<file path="src/rtl/muldiv_sequencer.sv">
// ============================================================================
//  Module      : muldiv_sequencer
//  Description : Control sequencer for the multi-cycle MulDiv engine. Decodes
//                MULT/MULTU/DIV/DIVU/MFHI/MFLO/MTHI/MTLO requests, latches
//                engine operands, holds engine Start for the whole operation,
//                stalls the issuing stage while busy, and returns MFHI/MFLO
//                data. A watchdog aborts a run whose engine never reports
//                ready.
//                Optional build macro MULDIV_CANCEL_EN adds a 'flush' input
//                that cancels an in-flight operation.
//  Revision    : 1.0 - initial release
// ============================================================================
`default_nettype none

module muldiv_sequencer #(
  parameter int MAX_CYCLES = 40
) (
  input  logic        clk,
  input  logic        reset,
`ifdef MULDIV_CANCEL_EN
  input  logic        flush,
`endif
  input  logic        op_valid,
  input  logic [2:0]  op_code,
  input  logic [31:0] op_a,
  input  logic [31:0] op_b,
  output logic        op_ready,
  output logic        stall,
  output logic        res_valid,
  output logic [31:0] res_data,
  output logic        busy,
  output logic        timeout_err,
  output logic [31:0] eng_a,
  output logic [31:0] eng_b,
  output logic        eng_mord,
  output logic        eng_start,
  output logic        eng_selhl,
  output logic        eng_write,
  output logic        eng_sign,
  input  logic        eng_ready,
  input  logic [31:0] eng_cout
);

  typedef enum logic [1:0] {
    S_IDLE    = 2'd0,
    S_RUN     = 2'd1,
    S_RELEASE = 2'd2,
    S_MFRD    = 2'd3
  } state_t;

  localparam int              c_CW   = $clog2(MAX_CYCLES + 1);
  localparam logic [c_CW-1:0] c_LAST = c_CW'(MAX_CYCLES - 1);

  state_t          r_state;
  logic [c_CW-1:0] r_cnt;
  logic [31:0]     r_a;
  logic [31:0]     r_b;
  logic            r_mord;
  logic            r_sign;
  logic            r_start;
  logic            r_selhl;
  logic            r_write;
  logic            r_res_valid;
  logic [31:0]     r_res_data;
  logic            r_timeout;

  logic            w_flush;
  logic            w_idle;
  logic            w_is_md;
  logic            w_is_mf;
  logic            w_is_mt;
  logic            w_mf_sel;
  logic            w_mf_conflict;
  logic            w_ready;
  logic            w_accept;

`ifdef MULDIV_CANCEL_EN
  assign w_flush = flush;
`else
  assign w_flush = 1'b0;
`endif

  // Request decode: bit 2 clear is the MUL/DIV class, 10x is MF, 11x is MT.
  assign w_is_md  = ~op_code[2];
  assign w_is_mf  = (op_code[2:1] == 2'b10);
  assign w_is_mt  = (op_code[2:1] == 2'b11);
  assign w_mf_sel = ~op_code[0];
  assign w_idle   = (r_state == S_IDLE);

  // The engine select is shared between an MT write pulse and an MF read in
  // the same cycle. When both target the same register the written value is
  // forwarded; when they target different registers the MF waits one cycle
  // for the write pulse to finish.
  assign w_mf_conflict = r_write & w_is_mf & (w_mf_sel != r_selhl);

  assign w_ready  = w_idle & ~w_flush & ~(op_valid & w_mf_conflict);
  assign w_accept = op_valid & w_ready;

  assign op_ready    = w_ready;
  assign stall       = op_valid & ~w_ready;
  assign busy        = ~w_idle;
  assign res_valid   = r_res_valid;
  assign res_data    = r_res_data;
  assign timeout_err = r_timeout;
  assign eng_a       = r_a;
  assign eng_b       = r_b;
  assign eng_mord    = r_mord;
  assign eng_sign    = r_sign;
  assign eng_start   = r_start;
  assign eng_write   = r_write;
  // MF drives the select combinationally in its accept cycle; otherwise the
  // select follows the last MT target.
  assign eng_selhl   = (w_accept & w_is_mf) ? w_mf_sel : r_selhl;

  // Sequencer state machine with registered engine controls and watchdog.
  always_ff @(posedge clk) begin
    if (reset) begin
      r_state     <= S_IDLE;
      r_cnt       <= '0;
      r_a         <= '0;
      r_b         <= '0;
      r_mord      <= 1'b0;
      r_sign      <= 1'b0;
      r_start     <= 1'b0;
      r_selhl     <= 1'b0;
      r_write     <= 1'b0;
      r_res_valid <= 1'b0;
      r_res_data  <= '0;
      r_timeout   <= 1'b0;
    end else begin
      r_write     <= 1'b0;
      r_res_valid <= 1'b0;
      case (r_state)
        S_IDLE: begin
          if (w_accept) begin
            if (w_is_md) begin
              // Operands stay frozen until IDLE: the engine re-reads them in
              // its final sign-correction step.
              r_a     <= op_a;
              r_b     <= op_b;
              r_mord  <= op_code[1];
              r_sign  <= ~op_code[0];
              r_start <= 1'b1;
              r_cnt   <= '0;
              r_state <= S_RUN;
            end else if (w_is_mf) begin
              r_res_data  <= r_write ? r_a : eng_cout;
              r_res_valid <= 1'b1;
              r_state     <= S_MFRD;
            end else if (w_is_mt) begin
              r_a     <= op_a;
              r_selhl <= ~op_code[0];
              r_write <= 1'b1;
            end
          end
        end
        S_RUN: begin
          if (w_flush) begin
            r_start <= 1'b0;
            r_cnt   <= '0;
            r_state <= S_IDLE;
          end else if ((r_cnt != '0) && eng_ready) begin
            // The first RUN cycle is skipped: the engine's ready is stale then.
            r_start <= 1'b0;
            r_cnt   <= '0;
            r_state <= S_RELEASE;
          end else if (r_cnt == c_LAST) begin
            r_timeout <= 1'b1;
            r_start   <= 1'b0;
            r_cnt     <= '0;
            r_state   <= S_RELEASE;
          end else begin
            r_cnt <= r_cnt + 1'b1;
          end
        end
        S_RELEASE: begin
          // One cycle with Start low lets the engine clear its step counter.
          r_start <= 1'b0;
          r_cnt   <= '0;
          r_state <= S_IDLE;
        end
        S_MFRD: begin
          r_state <= S_IDLE;
        end
        default: begin
          r_start <= 1'b0;
          r_state <= S_IDLE;
        end
      endcase
    end
  end

endmodule

`default_nettype wire
</file>
<file path="config.mk">
export PLATFORM = asap7
export DESIGN_NAME = muldiv_sequencer
export DESIGN_NICKNAME = d
export VERILOG_FILES = /design/src/rtl/muldiv_sequencer.sv
export SDC_FILE = /design/constraint.sdc
export NUM_CORES = 1
export LEC_CHECK = 0
export ABC_CLOCK_PERIOD_IN_PS = 230
export BUFFER_PORTS_ARGS = -buffer_cell BUFx2_ASAP7_75t_R
export CORE_UTILIZATION = 45
export CORNER = TC
export CTS_CLUSTER_DIAMETER = 40
export DETAILED_ROUTE_END_ITERATION = 12
export PLACE_DENSITY = 0.76
export SLEW_MARGIN = 0
export SYNTH_ARGS = -nofsm -noshare
export SYNTH_HDL_FRONTEND = slang
export SYNTH_SLANG_ARGS = --single-unit
</file>
<file path="constraint.sdc">
# times in ps, capacitances in fF
create_clock -name clk -period 230 [get_ports clk]
set_input_delay 0 -clock clk [delete_from_list [all_inputs] [get_ports clk]]
set_output_delay 0 -clock clk [all_outputs]
set_load 1 [all_outputs]
</file>
==> results of run 1 <==
registers in the layout, summed over array words and instances, names as in the netlist:
register / count
eng_start: 1
eng_a: 32
eng_mord: 1
eng_b: 32
r_selhl: 1
r_cnt: 6
eng_write: 1
eng_sign: 1
r_state: 2
res_valid: 1
res_data: 32
timeout_err: 1
kinds of logic after synthesis:
| family | after synthesis | synth area share (%) |
|---|---|---|
| flip-flops | 111 | 41.56 |
| AO/OA/AOI/OAI | 191 | 29.95 |
| buffers and inverters | 168 | 11.94 |
| XOR/XNOR | 1 | 0.2246 |
| AND/OR/NAND/NOR | 140 | 16.32 |
layout by cell type (no fill, tap or decap), types with 3 or more instances in the layout:
master    count
AND4x1        4
INVx1       114
OA211x2      69
AO21x1       39
AO31x2        4
OR2x2         3
BUFx2       444
NAND2x1      68
BUFx3        22
AND3x1       39
INVx2         4
OR3x1         6
AOI211x1     33
AND2x2        5
BUFx4         9
DFFHQNx1    110
NOR2x1        6
OA21x2       35
BUFx6f       30
Yosys cell counts, drive strengths merged:
| cell | number | area share, % |
|---|---|---|
| INV | 118 | 6.6 |
| DFFHQN | 111 | 42 |
| NAND2 | 69 | 7.8 |
| OA211 | 69 | 10 |
| BUF | 50 | 5.3 |
| AND3 | 41 | 4.8 |
| AO21 | 39 | 4.4 |
| OA21 | 35 | 4.6 |
| AOI211 | 33 | 7.4 |
| NOR2 | 6 | 0.67 |
| OR3 | 6 | 0.67 |
| AND2 | 5 | 0.56 |
| AND4 | 4 | 0.52 |
| AO31 | 4 | 1.2 |
| OR2 | 3 | 0.34 |
| AO32 | 2 | 0.30 |
| AO33 | 2 | 0.37 |
| AOI21 | 2 | 0.30 |
| OAI21 | 2 | 0.30 |
| OR4 | 2 | 0.26 |
| AND5 | 1 | 0.15 |
| AO211 | 1 | 0.30 |
| AO221 | 1 | 0.19 |
| NAND3 | 1 | 0.21 |
| NOR3 | 1 | 0.21 |
| OA31 | 1 | 0.28 |
| OR5 | 1 | 0.15 |
| XNOR2 | 1 | 0.22 |
report_power, final:
part | switching (mW) | internal [mW]
Clock | 0.201 | 0.151
Sequential | 0.0567 | 0.701
Combinational | 0.317 | 0.383
path summary, 6_finish.rpt:
kind,end,cells past startpoint
min,eng_write$_SDFF_PP0_,5
min reg2reg,res_data[27]$_SDFFE_PP0P_,1
max reg2reg,res_data[31]$_SDFFE_PP0P_,7
max,eng_selhl,6
critical path, cell delays in order (launching register included):
cell	delay (ps)
DFFHQNx1	64
XNOR2x1	28
OR4x2	52
BUFx6f	23
AND3x1	17
AOI21x1	12
BUFx3	19
metal layers:
metal,vias up,share of wire [%],wire length (um),track usage (%)
M7,-,0,0,0
M6,0,0,0,0
M5,0,4.6,109,3.716
M4,117,13,308,4.813
M3,639,50,1184,23.74
M2,4018,33,781,23.60
M1,2965,-,-,-
final cells by class:
class                   instances  area, sq um  area share [%]
clock buffers                  12        1.677           1.421
clock inverters                 4       0.3937          0.3336
inverters                     118        5.220           4.423
multi-input cells             333        36.49           30.92
flip-flops and latches        111        32.38           27.44
well taps                      96        2.799           2.372
repair buffers                498        39.05           33.09
stage by stage:
stage | hold WS, ps | utilization, % | cells | setup WS (ps)
CTS | -9.490 | 66.20 | 1110 | -56.79
global route | 2.813 | 69.39 | 1172 | -66.03
floorplan | 18.88 | - | 611 | -2.027
finish | 3.742 | 69.39 | 1172 | -54.87
global placement | 35.70 | 56.24 | 898 | -2.726
detailed placement | 35.90 | 56.24 | 898 | -7.263
what timing repair did:
item | CTS | global route
resized for setup | 17 | 22
endpoints found under the hold margin | 106 | 48
pin swaps | 5 | 8
cloned | 2 | 8
setup endpoints to repair | 39 | 85
setup buffers | 8 | 8
hold buffers | 186 | 48
==> out/metrics.csv, run 1 <==
metric,value,unit
status,"finished, violations left",
violations,setup timing,
critPathLaunchType,flop,
total_power,1.811,mW
finalNetCount,1174,
vias_per_cell,6.603,
fmax,3.510,GHz
worst_slack,-54.87,ps
cts_max_path_buffers,2,
final_area,118.0,sq um
cp.arrival,285,ps
final_hold_viol_count,0,
drt_iter0_markers,158,
rows,48,
num-fill-cells,764,
drc_errors,0,
io_pins,209,
slew_headroom,70.57,%
min_period,284.9,ps
postRouteAntennaNets,0,
ir_drop,0.005293,V
cp-startpoint,r_selhl$_SDFFE_PP0P_,
ys_seq_area_share,41.56,%
post-route-period-util,123.9,%
io_buffers,208,
placed_cell_area,95.64,sq um
first_global_vias,7121,
critical_path_class,reg2out,
area_growth,51.52,%
cts_sinks,111,
setup_viol,42,
routedWlPerCell,2.033,um
syn_area,77.89,sq um
worst_slew_pin_slew,94.16,ps
p_per_area,15350,mW/mm^2
fp.dieW,15.16,um
cts_made_buffers,9,
fin_setup_tns,-977.4,ps
post_synth.cell_area_avg,0.1275,sq um
die-area,229.7,sq um
routed_wl,2383,um
num_antenna_cells,0,
initial_core_util,45.80,%
cts_root_buf,BUFx4,
vias,7739,
grt_max_degree,45,
hold_class,in2reg,
drive_above_1_share,59.85,%
grt_pass1_wl,3432,um
grt_usage,11.47,%
worstHoldStart,op_valid,
path_clk_slew,33,ps
crit_required,230,ps
rsz0062_at_grt,true,
die_h,15.16,um
dp_hpwl,1437,um
finalWeightedCongestion,0.5914,
p_leak,111.0,nW
cap_violations,0,
cts_tree,built,
yosysUniqueCellTypes,33,
slew_viol_final,0,
htreeDepth,3,
rrSetupSlack,-30,ps
fin_skew,6.212,ps
ys_warn_count,1,
timing.rr.start,r_selhl$_SDFFE_PP0P_,
clock_latency,69,ps
coreArea,170.1,sq um
synth_cells,611,
dr.pass1.iters,4,
critPathCaptureType,output port,
grt_overflow,0,
synth_seq_cells,111,
synth_fp_nets,714,
worstPathMaxFanout,4,
Power figures use the tool's default switching activity.
==> run 2, diff against run 1 <==
--- a/config.mk
+++ b/config.mk
@@ -5,13 +5,16 @@
 export SDC_FILE = /design/constraint.sdc
 export NUM_CORES = 1
 export LEC_CHECK = 0
-export ABC_CLOCK_PERIOD_IN_PS = 230
+export ABC_CLOCK_PERIOD_IN_PS = 340
 export BUFFER_PORTS_ARGS = -buffer_cell BUFx2_ASAP7_75t_R
-export CORE_UTILIZATION = 45
+export CELL_PAD_IN_SITES_DETAIL_PLACEMENT = 0
+export CELL_PAD_IN_SITES_GLOBAL_PLACEMENT = 1
+export CORE_UTILIZATION = 42
 export CORNER = TC
 export CTS_CLUSTER_DIAMETER = 40
 export DETAILED_ROUTE_END_ITERATION = 12
-export PLACE_DENSITY = 0.76
+export GPL_TIMING_DRIVEN = 0
+export PLACE_DENSITY_LB_ADDON = 0.1
 export SLEW_MARGIN = 0
 export SYNTH_ARGS = -nofsm -noshare
 export SYNTH_HDL_FRONTEND = slang
==> constraint.sdc (replaced) <==
# times in ps, capacitances in fF
create_clock -name clk -period 340 [get_ports clk]
set_input_delay 0 -clock clk [delete_from_list [all_inputs] [get_ports clk]]
set_output_delay 0 -clock clk [all_outputs]
set_load 1 [all_outputs]
==> run 2 against run 1 <==
  * The flow now finishes without violations
  * Via count decreased by 5.9%
  * Clock power fell by 27%
  * Routed wire length decreased by 9.5%
  * Design area fell by 2.1%
  * Power shrank 32%
  * Utilization is 6.2 points lower
  * Register-to-register slack improved by 91 ps
  * Die area rose by 6.2%
  * Combinational power fell by 35%
  * Sequential power fell by 32%
  * Critical path type unchanged
  * Critical endpoint unchanged
  * Largest power group unchanged
==> out/metrics.csv, run 2 (synthesized netlist as in run 1, its figures left out) <==
metric,value,unit
status,completed,
die_h,15.62,um
rsz0062_at_grt,false,
grt_usage,10.53,%
path_cells,XNOR2x1 -> OR4x1 -> BUFx6f -> NAND2x2 -> BUFx6f -> AOI21x1 -> BUFx2,
first_global_vias,7067,
placed_cell_area,95.82,sq um
vias_per_cell,6.222,
worstPathMaxFanout,10,
grt_overflow,0,
p_per_area,10600,mW/mm^2
final-seq-area,32.37,sq um
drive_above_1_share,59.20,%
fp.dieW,15.62,um
cts_root_buf,BUFx4,
cts_sinks,111,
wl_m3,1052,um
coreArea,183.0,sq um
cts_tree,built,
cp.arrival,324,ps
hold_class,in2reg,
setup_viol,0,
routedWlPerCell,1.842,um
min_period,323.7,ps
worst_slew_pin_slew,78.39,ps
highest_layer,M5,
grt_pass1_wl,3340,um
num_antenna_cells,0,
num-fill-cells,1005,
routed_wl,2157,um
cp_common_cell,BUFx6f,
p_leak,104.7,nW
final_hold_viol_count,0,
postRouteAntennaNets,0,
drc_errors,0,
max_stage_delay,69,ps
final_common_cell,BUFx2,
critical_path_class,reg2out,
critPathLaunchType,flop,
cap_violations,0,
final_area,115.6,sq um
htreeDepth,3,
ir_drop,0.003137,V
wl_m2,779,um
finalWeightedCongestion,0.5884,
finalNetCount,1169,
area_growth,48.37,%
drt_iter0_markers,131,
critPathBufInv,3,
path_clk_slew,33,ps
initial_core_util,42.57,%
crit_slowest_cell,DFFHQNx1,
dr.pass1.iters,4,
io_pins,209,
clock_latency,68,ps
fin_setup_tns,0,ps
multi_input_area,36.23,sq um
io_buffers,206,
cts_made_buffers,9,
vias,7286,
rows,50,
cp_top_family,buffers and inverters,
die-area,243.9,sq um
critPathCaptureType,output port,
m4_length,213,um
fmax,3.089,GHz
dp_hpwl,1525,um
crit_required,340,ps
slew_headroom,75.50,%
layout.cells.most_common_list,"479 x BUFx2, 117 x INVx1, 111 x DFFHQNx1, 69 x OA211x2, 68 x NAND2x1",
fin_skew,4.883,ps
post-route-period-util,95.20,%
grt_max_degree,18,
slew_viol_final,0,
cts_max_path_buffers,2,
[run 2: changes by cell type in the layout (fill, tap and decap cells not counted), moves of 2 or more]
cell	previous run	this run
INVx1	114	117
INVx2	4	1
BUFx4f	2	0
BUFx6f	30	5
BUFx2	444	479
BUFx3	22	12
[run 2: worst reg2reg max path, stage by stage (launching register included)]
cell and delay, ps:
DFFHQNx1 55, BUFx3 26, AND3x2 38, OAI21x1 35
BUFx3 45, NAND2x1 21, OA211x2 29, BUFx2 18
[run 2: power by group]
group	total, mW	switching, mW	internal [mW]
combinational	0.454	0.201	0.253
sequential	0.513	0.0383	0.475
clock	0.258	0.131	0.127
total	1.23	0.371	0.855
[run 2: worst paths after layout]
| path | startpoint | endpoint | slack (ps) | cells after the start |
|---|---|---|---|---|
| min reg2reg | res_data[16]$_SDFFE_PP0P_ | res_data[16]$_SDFFE_PP0P_ | 58 | 1 |
| min | op_valid | r_state[1]$_SDFFE_PP0P_ | 5 | 4 |
| max reg2reg | r_state[1]$_SDFFE_PP0P_ | eng_a[10]$_SDFFE_PP0P_ | 61 | 7 |
| max | r_selhl$_SDFFE_PP0P_ | eng_selhl | 16 | 7 |
[run 2: cell type report]
type	instances	share of cell area, %
buffer	50	3.596
clock buffer	14	1.855
clock inverter	2	0.1514
inverter	118	4.479
multi-input combinational	332	31.35
sequential	111	28.01
tap	100	2.523
timing repair buffer	444	28.03
[run 2: layer usage]
metal | vias up | track usage, %
M2 | 3760 | 21.56
M6 | 0 | 0
M3 | 450 | 21.71
M1 | 2954 | -
M7 | - | 0
M5 | 0 | 3.867
M4 | 122 | 4.218
[run 2: through the flow]
step                      worst slack (ps)  hold slack, ps  std cells  power, mW  util (%)
final                                16.31           5.113       1171      1.225     63.16
after global routing                0.5157         -0.2028       1171      1.266     63.16
after CTS                            2.256          -40.77       1122      1.215     61.16
after detailed placement             76.76           35.84        917     0.9101     52.37
after global placement               77.78           35.65        917     0.9080     52.37
after floorplan                      99.06           18.88        611     0.7932         -
[run 2: timing repair]
item | in CTS | in global routing
setup buffers | 0 | 2
endpoints found under the hold margin | 108 | 44
gates resized for setup | 0 | 3
hold buffers | 189 | 47
endpoints found under the setup margin | 0 | 1
